<file path="config.mk">
export PLATFORM = asap7
export DESIGN_NAME = dm_bus_bridge_flat
export DESIGN_NICKNAME = d
export VERILOG_FILES = /design/src/rtl/dm_bus_pkg.sv /design/src/rtl/dm_bus_bridge_if.sv /design/src/rtl/dm_bus_bridge.sv /design/src/flat_wrapper.sv
export SDC_FILE = /design/constraint.sdc
export NUM_CORES = 1
export LEC_CHECK = 0
export BUFFER_PORTS_ARGS = -buffer_cell BUFx2_ASAP7_75t_R
export CORE_ASPECT_RATIO = 2
export CORE_MARGIN = 1
export CORE_UTILIZATION = 45
export CORNER = TC
export CTS_CLUSTER_DIAMETER = 10
export CTS_CLUSTER_SIZE = 10
export DETAILED_ROUTE_END_ITERATION = 10
export PLACE_DENSITY = 0.75
export SYNTH_ARGS = -nofsm -noshare
export SYNTH_HDL_FRONTEND = slang
export SYNTH_SLANG_ARGS = --single-unit
</file>
<file path="constraint.sdc">
# times in ps, capacitances in fF
create_clock -name clk -period 280 [get_ports clk]
set_input_delay 14 -clock clk [delete_from_list [all_inputs] [get_ports clk]]
set_output_delay 14 -clock clk [all_outputs]
set_load 1 [all_outputs]
</file>
<file path="src/rtl/dm_bus_pkg.sv">
// Shared types and constants for the data-memory bus bridge.
//   dm_state_e   : bridge FSM states (idle, request offered, waiting for response)
//   dm_bus_req_t : latched request payload; fields sized to the widest supported
//                  bus so any ADDR_W/DATA_W up to 64 fits without a new type
//   DM_TIMEOUT_DEFAULT : default response timeout in WAIT cycles
package dm_bus_pkg;

    localparam int unsigned DM_ADDR_W_MAX      = 64;
    localparam int unsigned DM_DATA_W_MAX      = 64;
    localparam int unsigned DM_MASK_W_MAX      = DM_DATA_W_MAX / 8;
    localparam int unsigned DM_TIMEOUT_DEFAULT = 255;

    typedef enum logic [1:0] {
        DM_IDLE = 2'd0,
        DM_REQ  = 2'd1,
        DM_WAIT = 2'd2
    } dm_state_e;

    typedef struct packed {
        logic [DM_ADDR_W_MAX-1:0] addr;
        logic [DM_DATA_W_MAX-1:0] wdata;
        logic [DM_MASK_W_MAX-1:0] wmask;
        logic                     we;
    } dm_bus_req_t;

endpackage

</file>
<file path="src/rtl/dm_bus_bridge_if.sv">
// Valid/ready request plus response channel between the bridge and the
// external data memory / system bus.
//   master : bridge side  - drives memReq{Valid,Addr,We,Wdata,Wmask}
//   slave  : memory side  - drives memReqReady, memRsp{Valid,Rdata,Err}
interface dm_bus_bridge_if #(
    parameter int unsigned ADDR_W = 32,
    parameter int unsigned DATA_W = 32
);

    logic                  memReqValid;
    logic                  memReqReady;
    logic [ADDR_W-1:0]     memReqAddr;
    logic                  memReqWe;
    logic [DATA_W-1:0]     memReqWdata;
    logic [DATA_W/8-1:0]   memReqWmask;
    logic                  memRspValid;
    logic [DATA_W-1:0]     memRspRdata;
    logic                  memRspErr;

    modport master (
        output memReqValid, memReqAddr, memReqWe, memReqWdata, memReqWmask,
        input  memReqReady, memRspValid, memRspRdata, memRspErr
    );

    modport slave (
        input  memReqValid, memReqAddr, memReqWe, memReqWdata, memReqWmask,
        output memReqReady, memRspValid, memRspRdata, memRspErr
    );

endinterface

</file>
<file path="src/rtl/dm_bus_bridge.sv">
// Bridge from the single-cycle MEM-stage data bus to a valid/ready memory bus.
// Latches the request, offers it until accepted, waits for the response (or a
// timeout), stalls the pipeline meanwhile and registers load data for WB.
//   clk, rst           : clock, synchronous active-high reset
//   dataBus*           : MEM-stage request in, registered load data out
//   dmStall            : freeze IF..MEM while an access is pending
//   dmBusError         : one-cycle pulse in WB of a faulting / timed-out access
//   mem (master)       : memory request/response channel
module dm_bus_bridge
    import dm_bus_pkg::*;
#(
    parameter int unsigned ADDR_W         = 32,
    parameter int unsigned DATA_W         = 32,
    parameter int unsigned TIMEOUT_CYCLES = DM_TIMEOUT_DEFAULT
) (
    input  logic                clk,
    input  logic                rst,
    input  logic [ADDR_W-1:0]   dataBusAddr,
    input  logic [DATA_W-1:0]   dataBusWriteData,
    input  logic [DATA_W/8-1:0] dataBusWriteMask,
    input  logic                dataBusWriteEn,
    input  logic                dataBusReadEn,
    output logic [DATA_W-1:0]   dataBusReadData,
    output logic                dmStall,
    output logic                dmBusError,
    dm_bus_bridge_if.master     mem
);

    localparam int unsigned MASK_W = DATA_W / 8;
    localparam int unsigned CNT_W  = $clog2(TIMEOUT_CYCLES + 1);

    dm_state_e   r_state;
    dm_state_e   w_state_next;
    dm_bus_req_t r_req;
    logic [DATA_W-1:0] r_rdata;
    logic        r_err;
    logic [CNT_W-1:0]  r_cnt;

    logic w_req;
    logic w_cnt_last;
    logic w_accept;
    logic w_complete;
    logic w_timeout;
    logic w_stall;
    logic w_req_valid;

    assign w_req      = dataBusReadEn | dataBusWriteEn;
    // Counter starts at 0 in the first WAIT cycle, so the Nth WAIT cycle is the last.
    assign w_cnt_last = (r_cnt == CNT_W'(TIMEOUT_CYCLES - 1));

    always_ff @(posedge clk) begin
        if (rst) begin
            r_state <= DM_IDLE;
        end else begin
            r_state <= w_state_next;
        end
    end

    always_comb begin
        w_state_next = r_state;
        w_stall      = 1'b0;
        w_req_valid  = 1'b0;
        w_accept     = 1'b0;
        w_complete   = 1'b0;
        w_timeout    = 1'b0;
        unique case (r_state)
            DM_IDLE: begin
                if (w_req) begin
                    w_stall      = 1'b1;
                    w_state_next = DM_REQ;
                end
            end
            DM_REQ: begin
                w_req_valid = 1'b1;
                w_stall     = 1'b1;
                if (mem.memReqReady) begin
                    w_accept     = 1'b1;
                    w_state_next = DM_WAIT;
                end
            end
            DM_WAIT: begin
                // A response in the timeout cycle takes priority over the timeout.
                if (mem.memRspValid) begin
                    w_complete = 1'b1;
                end else if (w_cnt_last) begin
                    w_complete = 1'b1;
                    w_timeout  = 1'b1;
                end
                w_stall = ~w_complete;
                if (w_complete) begin
                    w_state_next = DM_IDLE;
                end
            end
            default: begin
                w_state_next = DM_IDLE;
            end
        endcase
        if (rst) begin
            w_stall = 1'b0;
        end
    end

    always_ff @(posedge clk) begin
        if (rst) begin
            r_req   <= '0;
            r_rdata <= '0;
            r_err   <= 1'b0;
            r_cnt   <= '0;
        end else begin
            r_err <= 1'b0;
            if (r_state == DM_IDLE && w_req) begin
                r_req.addr  <= DM_ADDR_W_MAX'(dataBusAddr);
                r_req.wdata <= DM_DATA_W_MAX'(dataBusWriteData);
                r_req.wmask <= dataBusWriteEn ? DM_MASK_W_MAX'(dataBusWriteMask) : '0;
                r_req.we    <= dataBusWriteEn;
            end
            if (w_accept) begin
                r_cnt <= '0;
            end else if (r_state == DM_WAIT) begin
                r_cnt <= r_cnt + 1'b1;
            end
            if (w_complete) begin
                if (!r_req.we) begin
                    r_rdata <= w_timeout ? '0 : mem.memRspRdata;
                end
                r_err <= w_timeout | mem.memRspErr;
            end
        end
    end

    assign dmStall         = w_stall;
    assign dmBusError      = r_err;
    assign dataBusReadData = r_rdata;

    assign mem.memReqValid = w_req_valid;
    assign mem.memReqAddr  = ADDR_W'(r_req.addr);
    assign mem.memReqWe    = r_req.we;
    assign mem.memReqWdata = DATA_W'(r_req.wdata);
    assign mem.memReqWmask = MASK_W'(r_req.wmask);

endmodule

</file>
<file path="src/flat_wrapper.sv">
// flat-port wrapper written by rule: the top's interface ports become plain ports
module dm_bus_bridge_flat import dm_bus_pkg::*;
#(
    parameter int unsigned ADDR_W         = 32,
    parameter int unsigned DATA_W         = 32,
    parameter int unsigned TIMEOUT_CYCLES = DM_TIMEOUT_DEFAULT
)
  (clk, rst, dataBusAddr, dataBusWriteData, dataBusWriteMask, dataBusWriteEn, dataBusReadEn, dataBusReadData, dmStall, dmBusError, mem_memReqValid, mem_memReqAddr, mem_memReqWe, mem_memReqWdata, mem_memReqWmask, mem_memReqReady, mem_memRspValid, mem_memRspRdata, mem_memRspErr);
  dm_bus_bridge_if #(.ADDR_W(ADDR_W), .DATA_W(DATA_W)) mem_i ();
  input  logic clk;
  input  logic rst;
  input  logic [ADDR_W-1:0] dataBusAddr;
  input  logic [DATA_W-1:0] dataBusWriteData;
  input  logic [DATA_W/8-1:0] dataBusWriteMask;
  input  logic dataBusWriteEn;
  input  logic dataBusReadEn;
  output logic [DATA_W-1:0] dataBusReadData;
  output logic dmStall;
  output logic dmBusError;
  output wire logic [$bits(mem_i.memReqValid)-1:0] mem_memReqValid;
  output wire logic [$bits(mem_i.memReqAddr)-1:0] mem_memReqAddr;
  output wire logic [$bits(mem_i.memReqWe)-1:0] mem_memReqWe;
  output wire logic [$bits(mem_i.memReqWdata)-1:0] mem_memReqWdata;
  output wire logic [$bits(mem_i.memReqWmask)-1:0] mem_memReqWmask;
  input wire logic [$bits(mem_i.memReqReady)-1:0] mem_memReqReady;
  input wire logic [$bits(mem_i.memRspValid)-1:0] mem_memRspValid;
  input wire logic [$bits(mem_i.memRspRdata)-1:0] mem_memRspRdata;
  input wire logic [$bits(mem_i.memRspErr)-1:0] mem_memRspErr;
  assign mem_memReqValid = mem_i.memReqValid;
  assign mem_memReqAddr = mem_i.memReqAddr;
  assign mem_memReqWe = mem_i.memReqWe;
  assign mem_memReqWdata = mem_i.memReqWdata;
  assign mem_memReqWmask = mem_i.memReqWmask;
  assign mem_i.memReqReady = mem_memReqReady;
  assign mem_i.memRspValid = mem_memRspValid;
  assign mem_i.memRspRdata = mem_memRspRdata;
  assign mem_i.memRspErr = mem_memRspErr;
  dm_bus_bridge #(.ADDR_W(ADDR_W), .DATA_W(DATA_W), .TIMEOUT_CYCLES(TIMEOUT_CYCLES)) u_core (.clk(clk), .rst(rst), .dataBusAddr(dataBusAddr), .dataBusWriteData(dataBusWriteData), .dataBusWriteMask(dataBusWriteMask), .dataBusWriteEn(dataBusWriteEn), .dataBusReadEn(dataBusReadEn), .dataBusReadData(dataBusReadData), .dmStall(dmStall), .dmBusError(dmBusError), .mem(mem_i));
endmodule
</file>
==> results by group, run 1 <==
Placed design
  • Detail Placement HPWL: 1100 µm
  • Final GP Congestion: 0.541
  • # port buffers: 210

Synth
  • Ranking of synthesized cells by area: DFFHQNx1, OA211x2, AO21x1
  • Register area share after synthesis: 47.8%
  • Synth area leader: DFFHQNx1
  • Syn_area_per_cell: 0.128 µm²
  • Post-Syn Instances: 536
  • Mapped Area: 68.4 µm²
  • Synth cell types: 24
  • Yosys reg bits: 112
  • Net Count, Synth: 643
  • Synth warn: 1
  • Post-synth top area share: 47.8%

Global route
  • Tot GR Track Use: 9.94%
  • Total gr overflow: 0
  • Largest net degree at the start of global routing: 77
  • Vias in the first global route: 6,090
  • First-pass GRT wire length: 2750 µm

Final layout
  • Share of cells above drive strength 1: 58.5%
  • ANT cells: 0
  • Fin util: 67.8%
  • Reg area: 32.7 µm²
  • P&R area growth vs syn: 48.0%
  • Multi-input gate area: 27.7 µm²
  • Nets: 1,019
  • Fill cells: 729

Route
  • Vias: 6,261
  • DRT Pass-1 Iters: 3
  • Residual DRC: 0
  • Drt first-iter violations: 159
  • Antenna Violating Nets Remaining: 0
  • WL/cell: 1.64 µm
  • Drt total wl: 1710 µm
  • DR vias/cell: 5.99

Setup path
  • Cell breakdown of the critical path: OR4x2, OR5x1, AND2x4, AO32x1, BUFx3
  • Max FO, Critical Path: 4
  • CP endpoint kind: output pin
  • CP arrival: 302 ps
  • Worst Setup Start Kind: flip-flop
  • Critical path origin: u_core.r_cnt[4]
  • Critical path class: flip-flop to output pin
  • WP data required: 266 ps
  • Crit path max-delay cell type: DFFHQNx1
  • Worst R2R Start: u_core.r_cnt[4]
  • Crit path largest cell delay: 59 ps

Power
  • Static leakage: 0.0923 µW
  • Comb pwr share: 25.4%
  • Sw Ratio: 28.6%
  • P per Cell Area: 10,500 mW/mm²
  • Psw: 302 µW
  • Internal: 755 µW
  • Reg power frac: 51.5%
  • Peak VDD IR: 3.68 mV
  • Power share of the clock group: 23.1%

Clock tree
  • Root buffer cell: BUFx4
  • Clock Path Buffers: 2
  • Clk sinks: 112
  • CTS tree: built
  • Clock transition at path regs: 33 ps
  • H-tree lvl count: 3
  • Worst-Skew Late Latency: 66 ps
  • Num CTS Buffers: 9

STA
  • Max_slew headroom: 68.7%
  • Worst setup margin: -35.8 ps
  • Final TNS setup: -35.8 ps
  • Worst slew pin tran: 100 ps
  • Tmin final: 316 ps
  • Unrepaired setup endpoints after global routing: yes
  • Final setup viols: 1
  • Max-slew violations: 0
  • Clock Skew: 4.57 ps
  • Final period utilization: 113%
  • Final hold violation count: 0
  • Max Clock Freq: 3.17 GHz

Worst hold path
  • Hold Path Origin: mem_memReqReady
  • Tightest Hold Check Type: input pin to flip-flop

Run status
  • Failing checks: negative setup slack
  • Status: complete, but fails checks

Floorplanning
  • Die Y: 19.4 µm
  • Starting Density: 45.8%
  • Die ar.: 208 µm²
  • Row Count: 64
  • I/O Pins: 211
  • Core Area: 149 µm²
  • Die width: 10.7 µm

Run
  • Max Cap Violations: 0
sequential cells by signal, summed over array words and instances (netlist names):
signal	count
u_core.dataBusReadData	32
u_core.r_state	2
u_core.dmBusError	1
u_core.mem.memReqWe	1
u_core.mem.memReqWdata	32
u_core.mem.memReqWmask	4
u_core.r_cnt	8
u_core.mem.memReqAddr	32
path summary, 6_finish.rpt:
| check | endpoint | slack (ps) | cells past startpoint |
|---|---|---|---|
| setup reg to reg | u_core.dataBusReadData[29] | 8 | 6 |
| hold reg to reg | u_core.r_cnt[7] | 68 | 2 |
| setup / recovery | dmStall | -36 | 5 |
| hold / removal | u_core.r_state[0] | 3 | 5 |
synthesized netlist by cell type, drive strengths merged:
| cell type | count |
|---|---|
| OR2 | 1 |
| OR5 | 2 |
| OA211 | 99 |
| XOR2 | 1 |
| OAI21 | 4 |
| OR4 | 2 |
| AO21 | 67 |
| AOI21 | 2 |
| AO32 | 1 |
| INV | 107 |
| NOR2 | 2 |
| AND2 | 9 |
| BUF | 41 |
| NAND2 | 67 |
| AND4 | 2 |
| AND3 | 6 |
| DFFHQN | 112 |
| OA21 | 1 |
| OR3 | 6 |
| AO22 | 4 |
worst max-delay path: cells and delay by family, from the launching register on:
family          cells  cell delay, ps
flops               1              59
simple gates        3             125
compound gates      1              31
buf+inv             1              20
cells in the final DEF (no fill, tap or decap), types with 4 or more instances in the layout:
cell type and n:
DFFHQNx1 112, NAND2x1 67, BUFx3 18, AND2x2 8, OR3x1 5, OAI21x1 4
AO22x1 4, BUFx4 9, INVx5 4, INVx1 106, AND3x1 6, OA211x2 99
BUFx2 384, AO21x1 67
cells by family after synthesis:
logic type      count (synthesis)  synth area share [%]
xor+xnor                        1                 0.235
compound gates                178                  27.6
simple gates                   97                  12.7
buf+inv                       148                  11.7
flops                         112                  47.8
stage by stage:
stage / cells / cell area (µm²) / setup WS (ps) / total power [µW] / hold slack (ps)
global placement: 849 / 86.3 / 17.8 / 785 / 31.6
global route: 1045 / 101 / -45.8 / 1090 / 0.543
finish: 1045 / 101 / -35.8 / 1060 / 3.25
detailed placement: 849 / 86.3 / 14.5 / 787 / 32.2
floorplan: 536 / 68.4 / 23.9 / 705 / 8.71
CTS: 1044 / 101 / -36.8 / 1060 / -0.642
power groups by stage:
| stage | Clock [µW] | Sequential, µW | Combinational [µW] |
|---|---|---|---|
| 2_1_floorplan | 0 | 562 | 143 |
| 3_3_place_gp | 0 | 564 | 221 |
| 3_5_place_dp | 0 | 564 | 223 |
| 4_1_cts | 247 | 544 | 265 |
| 5_1_grt | 259 | 547 | 282 |
| 6_report | 245 | 544 | 268 |
metal layers:
metal  global-route usage (%)  vias up  wire, µm
M2                       21.6     3166       594
M5                       3.70        0        83
M7                          0        -         0
M3                       18.6      479       772
M4                       5.16       92       261
M6                          0        0         0
M1                          -     2524         -
timing repair:
| item | CTS | global route |
|---|---|---|
| gates resized for setup | 1 | 1 |
| pin swaps | 3 | 0 |
| endpoints found under the hold margin | 108 | 0 |
| hold buffers | 175 | 0 |
| setup buffers | 4 | 1 |
| endpoints found under the setup margin | 1 | 9 |
area by class of cell:
| class | instances | area share [%] |
|---|---|---|
| sequential | 112 | 32.3 |
| timing repair buffer | 406 | 30.4 |
| multi-input combinational | 276 | 27.4 |
| inverter | 107 | 4.64 |
| tap | 128 | 3.69 |
| clock buffer | 11 | 1.14 |
| clock inverter | 5 | 0.476 |
Note: power is estimated with default switching activity, not from simulation.
==> run 2, diff against run 1 <==
--- a/config.mk
+++ b/config.mk
@@ -8,12 +8,12 @@
 export BUFFER_PORTS_ARGS = -buffer_cell BUFx2_ASAP7_75t_R
 export CORE_ASPECT_RATIO = 2
 export CORE_MARGIN = 1
-export CORE_UTILIZATION = 45
+export CORE_UTILIZATION = 41
 export CORNER = TC
 export CTS_CLUSTER_DIAMETER = 10
 export CTS_CLUSTER_SIZE = 10
 export DETAILED_ROUTE_END_ITERATION = 10
-export PLACE_DENSITY = 0.75
+export PLACE_DENSITY = 0.69
 export SYNTH_ARGS = -nofsm -noshare
 export SYNTH_HDL_FRONTEND = slang
 export SYNTH_SLANG_ARGS = --single-unit
==> run 2 against run 1 <==
Against the previous run: the run still ends with negative setup slack unresolved; sequential cell count unchanged; register-to-register slack worse by 8 ps; combinational power hardly changed; clock power rose by 7%; global-route usage is 0.55 points lower; utilization down 5.5 points; maximum frequency increased by 1.4%; total power rose by 1.5%; worst hold slack improved by 2.1 ps; clock-buffer cell count decreased by 1; cell area up 0.99%; largest power group unchanged.
==> results by group, run 2 (same netlist as run 1, synthesis figures left out) <==
Setup path
  • Worst Setup Start Kind: flip-flop (unchanged)
  • Worst path bufs/invs: 1 (unchanged)
  • CP top delay family: simple AND/OR/NAND/NOR gates (unchanged)
  • Max FO, Critical Path: 2 (was 4)
  • Cell breakdown of the critical path: OR4x2, OR5x1, AND2x4, AO32x1, BUFx3 (unchanged)
  • CP arrival: 297 ps (was 302 ps)
  • Crit path max-delay cell type: DFFHQNx1 (unchanged)
  • CP endpoint kind: output pin (unchanged)
  • Crit path largest cell delay: 61 ps (was 59 ps)
  • WP data required: 266 ps (about the same)
  • Critical path class: flip-flop to output pin (unchanged)

STA
  • Max_slew headroom: 65.3% (was 68.7%)
  • Unrepaired setup endpoints after global routing: yes (unchanged)
  • Tmin final: 311 ps (was 316 ps)
  • Worst setup margin: -31.5 ps (was -35.8 ps)
  • Final TNS setup: -31.5 ps (was -35.8 ps)
  • Max-slew violations: 0 (unchanged)
  • Worst slew pin tran: 111 ps (was 100 ps)
  • Final setup viols: 1 (unchanged)
  • Final period utilization: 111% (was 113%)
  • Final hold violation count: 0 (unchanged)
  • Clock Skew: 6.03 ps (was 4.57 ps)
  • Max Clock Freq: 3.21 GHz (was 3.17 GHz)

Power
  • Psw: 313 µW (was 302 µW)
  • Static leakage: 0.0923 µW (about the same)
  • Reg power frac: 50.7% (was 51.5%)
  • Comb pwr share: 25.0% (was 25.4%)
  • P per Cell Area: 10,500 mW/mm² (about the same)
  • Peak VDD IR: 3.46 mV (was 3.68 mV)
  • Design Power: 1070 µW (was 1060 µW)
  • Internal: 760 µW (was 755 µW)
  • Power share of the clock group: 24.4% (was 23.1%)
  • Sw Ratio: 29.2% (was 28.6%)

Route
  • Vias: 6,345 (was 6,261)
  • WL/cell: 1.71 µm (was 1.64 µm)
  • M3 WL: 926 µm (was 772 µm)
  • M2 wire length: 582 µm (was 594 µm)
  • Antenna Violating Nets Remaining: 0 (unchanged)
  • Residual DRC: 0 (unchanged)
  • DRT Pass-1 Iters: 4 (was 3)
  • DR vias/cell: 6.00 (was 5.99)
  • Drt total wl: 1810 µm (was 1710 µm)
  • Routed wl M4: 199 µm (was 261 µm)
  • Drt first-iter violations: 123 (was 159)

Clock tree
  • Worst-Skew Late Latency: 69 ps (was 66 ps)
  • Root buffer cell: BUFx4 (unchanged)
  • Clock transition at path regs: 34 ps (was 33 ps)
  • Num CTS Buffers: 9 (unchanged)
  • Clk sinks: 112 (unchanged)
  • H-tree lvl count: 3 (unchanged)
  • Clock Path Buffers: 2 (unchanged)
  • CTS tree: built (unchanged)

Placed design
  • Post-Place Cells: 861 (was 849)
  • Setup Slack @ Placement: 15.4 ps (was 14.5 ps)
  • Detail Placement HPWL: 1290 µm (was 1100 µm)
  • # port buffers: 210 (unchanged)
  • Final GP Congestion: 0.568 (was 0.541)

Global route
  • First-pass GRT wire length: 2810 µm (was 2750 µm)
  • Total gr overflow: 0 (unchanged)
  • Largest net degree at the start of global routing: 64 (was 77)
  • Tot GR Track Use: 9.39% (was 9.94%)
  • Vias in the first global route: 6,223 (was 6,090)

Final layout
  • Most common cell after layout, fill and taps aside: BUFx2 (unchanged)
  • Share of cells above drive strength 1: 58.6% (was 58.5%)
  • Reg area: 32.7 µm² (unchanged)
  • Fin util: 62.3% (was 67.8%)
  • P&R area growth vs syn: 49.5% (was 48.0%)
  • Commonest cells after routing, fill and taps aside: BUFx2, DFFHQNx1, INVx1, OA211x2 (unchanged)
  • Finished Layout Cells: 1,057 (was 1,045)
  • Nets: 1,025 (was 1,019)
  • Multi-input gate area: 27.7 µm² (about the same)
  • Fill cells: 774 (was 729)
  • ANT cells: 0 (unchanged)

Floorplanning
  • Die Y: 20.3 µm (was 19.4 µm)
  • Die ar.: 225 µm² (was 208 µm²)
  • I/O Pins: 211 (unchanged)
  • Die width: 11.1 µm (was 10.7 µm)
  • Core Area: 164 µm² (was 149 µm²)
  • Starting Density: 41.6% (was 45.8%)
  • Row Count: 67 (was 64)

Run status
  • Failing checks: negative setup slack (unchanged)
  • Status: complete, but fails checks (unchanged)

Worst hold path
  • Tightest Hold Check Type: input pin to flip-flop (unchanged)

Run
  • Max Cap Violations: 0 (unchanged)
[run 2: changes by cell type in the layout (fill, tap and decap cells not counted), sizes merged]
cell / before / now
BUF: 417 / 422
CKINVDC: 0 / 3
INV: 112 / 110
[run 2: power groups by stage]
stage | logic (µW) | clock network, µW | registers [µW]
finish | 268 | 262 | 544
global route | 281 | 277 | 546
global placement | 220 | 0 | 564
detailed placement | 223 | 0 | 564
CTS | 267 | 265 | 544
floorplan | 143 | 0 | 562
[run 2: final timing paths]
check	to	from	slack, ps	cells after the start
hold / removal	u_core.r_state[1]	rst	5	5
setup / recovery	dmStall	u_core.r_cnt[3]	-31	5
hold reg to reg	u_core.r_cnt[7]	u_core.r_cnt[7]	70	2
setup reg to reg	u_core.dataBusReadData[27]	u_core.r_cnt[3]	0.03	6
[run 2: per-layer routing]
metal	GRT usage [%]	part of all wire, %
M7	0	0
M6	0	0
M5	3.44	5.4
M4	3.22	11
M3	20.7	51
M2	17.9	32
[run 2: area by class of cell]
class	count	share of cell area [%]
clock buffers	10	1.10
repair buffers	412	30.2
clock inverters	6	1.26
well taps	134	3.82
flip-flops and latches	112	32.0
multi-input cells	276	27.1
inverters	107	4.60
[run 2: stage by stage]
step | instance area, µm² | hold WS, ps
after CTS | 102 | 3.17
after floorplan | 68.4 | 8.71
after global placement | 86.5 | 33.1
final | 102 | 5.40
after detailed placement | 86.5 | 32.7
after global routing | 102 | 1.38
[run 2: worst register-to-register path, stage delays in order (launching register included)]
cell and delay, ps:
DFFHQNx1 61, OR4x2 48, OR5x1 46, AND2x4 25, BUFx3 31, BUFx3 34, OA211x2 32
[run 2: repair_timing]
item,4_1_cts,5_1_grt
endpoints found under the setup margin,1,18
setup buffers,3,0
hold buffers,176,0
pin swaps,3,0
cloned,0,1
endpoints found under the hold margin,108,0
gates resized for setup,1,2
==> run 3, diff against run 2 <==
--- a/config.mk
+++ b/config.mk
@@ -10,6 +10,7 @@
 export CORE_MARGIN = 1
 export CORE_UTILIZATION = 41
 export CORNER = TC
+export CTS_BUF_LIST = BUFx8_ASAP7_75t_R
 export CTS_CLUSTER_DIAMETER = 10
 export CTS_CLUSTER_SIZE = 10
 export DETAILED_ROUTE_END_ITERATION = 10
==> run 3 against run 2 <==
Against the previous run: highest routed layer unchanged; sequential power is essentially flat; clock power grew 16%; worst hold slack lost 1.4 ps; cell area shrank 6.9%; cell count shrank 9.7%; the flow still finishes with violations (negative setup slack); register-to-register slack gained 3 ps; utilization shrank 4.3 points; sequential cell count is the same.
==> results by group, run 3 (same netlist as run 1, synthesis figures left out) <==
Power
  • Sw Ratio: 28.3% (was 29.2%)
  • Design Power: 1090 µW (was 1070 µW)
  • P per Cell Area: 11,500 mW/mm² (was 10,500 mW/mm²)
  • Reg power frac: 50.0% (was 50.7%)
  • Static leakage: 0.0860 µW (was 0.0923 µW)
  • Psw: 309 µW (was 313 µW)
  • Power share of the clock group: 27.8% (was 24.4%)
  • Internal: 781 µW (was 760 µW)
  • Peak VDD IR: 3.75 mV (was 3.46 mV)
  • Comb pwr share: 22.2% (was 25.0%)

STA
  • Final period utilization: 106% (was 111%)
  • Final hold violation count: 0 (unchanged)
  • Max_slew headroom: 66.6% (was 65.3%)
  • Worst setup margin: -15.4 ps (was -31.5 ps)
  • Tmin final: 295 ps (was 311 ps)
  • Final TNS setup: -15.4 ps (was -31.5 ps)
  • Worst slew pin tran: 107 ps (was 111 ps)
  • Max Clock Freq: 3.38 GHz (was 3.21 GHz)
  • Unrepaired setup endpoints after global routing: yes (unchanged)
  • Clock Skew: 4.64 ps (was 6.03 ps)
  • Final setup viols: 1 (unchanged)
  • Max-slew violations: 0 (unchanged)

Placed design
  • Post-Place Cells: 861 (unchanged)
  • Setup Slack @ Placement: 15.4 ps (unchanged)
  • # port buffers: 210 (unchanged)
  • Detail Placement HPWL: 1290 µm (unchanged)
  • Final GP Congestion: 0.568 (unchanged)
  • Placed Area: 86.5 µm² (unchanged)

Global route
  • Total gr overflow: 0 (unchanged)
  • Tot GR Track Use: 8.85% (was 9.39%)
  • First-pass GRT wire length: 2630 µm (was 2810 µm)
  • Vias in the first global route: 5,672 (was 6,223)
  • Largest net degree at the start of global routing: 64 (unchanged)

Setup path
  • WP data required: 266 ps (about the same)
  • Worst Setup Start Kind: flip-flop (unchanged)
  • CP endpoint kind: output pin (unchanged)
  • Critical path class: flip-flop to output pin (unchanged)
  • Max FO, Critical Path: 2 (unchanged)
  • CP arrival: 281 ps (was 297 ps)

Floorplanning
  • Starting Density: 41.6% (unchanged)
  • Die width: 11.1 µm (unchanged)
  • I/O Pins: 211 (unchanged)
  • Die ar.: 225 µm² (unchanged)
  • Core Area: 164 µm² (unchanged)
  • Row Count: 67 (unchanged)
  • Die Y: 20.3 µm (unchanged)

Clock tree
  • Clock Path Buffers: 2 (unchanged)
  • Clk sinks: 112 (unchanged)
  • Root buffer cell: BUFx8 (was BUFx4)
  • CTS tree: built (unchanged)
  • Worst-Skew Late Latency: 57 ps (was 69 ps)
  • H-tree lvl count: 3 (unchanged)
  • Clock transition at path regs: 22 ps (was 34 ps)
  • Num CTS Buffers: 9 (unchanged)

Run
  • Max Cap Violations: 0 (unchanged)

Route
  • Residual DRC: 0 (unchanged)
  • Antenna Violating Nets Remaining: 0 (unchanged)
  • M3 WL: 837 µm (was 926 µm)
  • DRT Pass-1 Iters: 4 (unchanged)
  • Drt total wl: 1690 µm (was 1810 µm)
  • WL/cell: 1.77 µm (was 1.71 µm)
  • Routed wl M4: 182 µm (was 199 µm)
  • M2 wire length: 566 µm (was 582 µm)
  • Drt first-iter violations: 104 (was 123)
  • DR vias/cell: 6.08 (was 6.00)
  • Vias: 5,799 (was 6,345)

Run status
  • Status: complete, but fails checks (unchanged)
  • Failing checks: negative setup slack (unchanged)

Final layout
  • Commonest cells after routing, fill and taps aside: BUFx2, DFFHQNx1, INVx1, OA211x2 (unchanged)
  • Finished Layout Cells: 954 (was 1,057)
  • Share of cells above drive strength 1: 53.4% (was 58.6%)
  • ANT cells: 0 (unchanged)
  • Most common cell after layout, fill and taps aside: BUFx2 (unchanged)
  • P&R area growth vs syn: 39.2% (was 49.5%)
  • Nets: 922 (was 1,025)
  • Final Instance Area: 95.2 µm² (was 102 µm²)

Worst hold path
  • Tightest Hold Check Type: input pin to flip-flop (unchanged)
run 3: cell types whose count changed in the layout (fill, tap and decap cells not counted):
cell	previous run	this run
BUFx2	385	282
BUFx10	1	0
BUFx8	0	9
BUFx4	9	0
INVx2	1	2
run 3: cell type report:
class / count / area, µm²
inverters: 107 / 4.69
multi-input cells: 276 / 27.7
well taps: 134 / 3.91
fillers: 811 / 68.9
repair buffers: 309 / 23.3
clock buffers: 9 / 1.57
clock inverters: 7 / 1.34
flip-flops and latches: 112 / 32.7
run 3: power by group through the flow:
stage / logic (µW) / clock network [µW] / registers (µW)
finish: 242 / 303 / 545
global route: 255 / 319 / 547
CTS: 243 / 309 / 546
detailed placement: 223 / 0 / 564
global placement: 220 / 0 / 564
floorplan: 143 / 0 / 562
run 3: path summary, 6_finish.rpt:
path                                endpoint       startpoint  slack, ps  cells after the start
setup / recovery                     dmStall  u_core.r_cnt[4]        -15                      5
hold / removal      u_core.mem.memReqAddr[9]   dataBusAddr[9]          4                      3
setup reg to reg  u_core.dataBusReadData[27]  u_core.r_cnt[4]          3                      6
hold reg to reg              u_core.r_cnt[7]  u_core.r_cnt[7]         71                      2
run 3: stage by stage:
stage | util, % | hold slack [ps]
global route | 58.0 | 1.00
global placement | 52.7 | 33.1
detailed placement | 52.7 | 32.7
CTS | 57.9 | 1.66
floorplan | - | 8.71
finish | 58.0 | 4.00
run 3: what timing repair did:
action | 4_1_cts | 5_1_grt
setup buffers | 3 | 0
gates cloned | 0 | 1
hold buffers | 73 | 0
setup endpoints to repair | 1 | 17
resized for setup | 1 | 2
pin swaps | 3 | 0
endpoints found under the hold margin | 75 | 0
run 3: layer usage:
metal / vias to the layer above / track usage (%) / part of all wire, %
M1: 2330 / - / -
M2: 2983 / 17.0 / 33
M4: 110 / 3.56 / 11
M5: 0 / 3.55 / 6.2
M3: 376 / 18.9 / 49
M7: - / 0 / 0
M6: 0 / 0 / 0
run 3: critical path, cell delays in order, from the launching register on:
cell and delay (ps):
DFFHQNx1 57, OR4x2 49, OR5x1 45, AND2x4 25
AO32x1 29, BUFx3 19
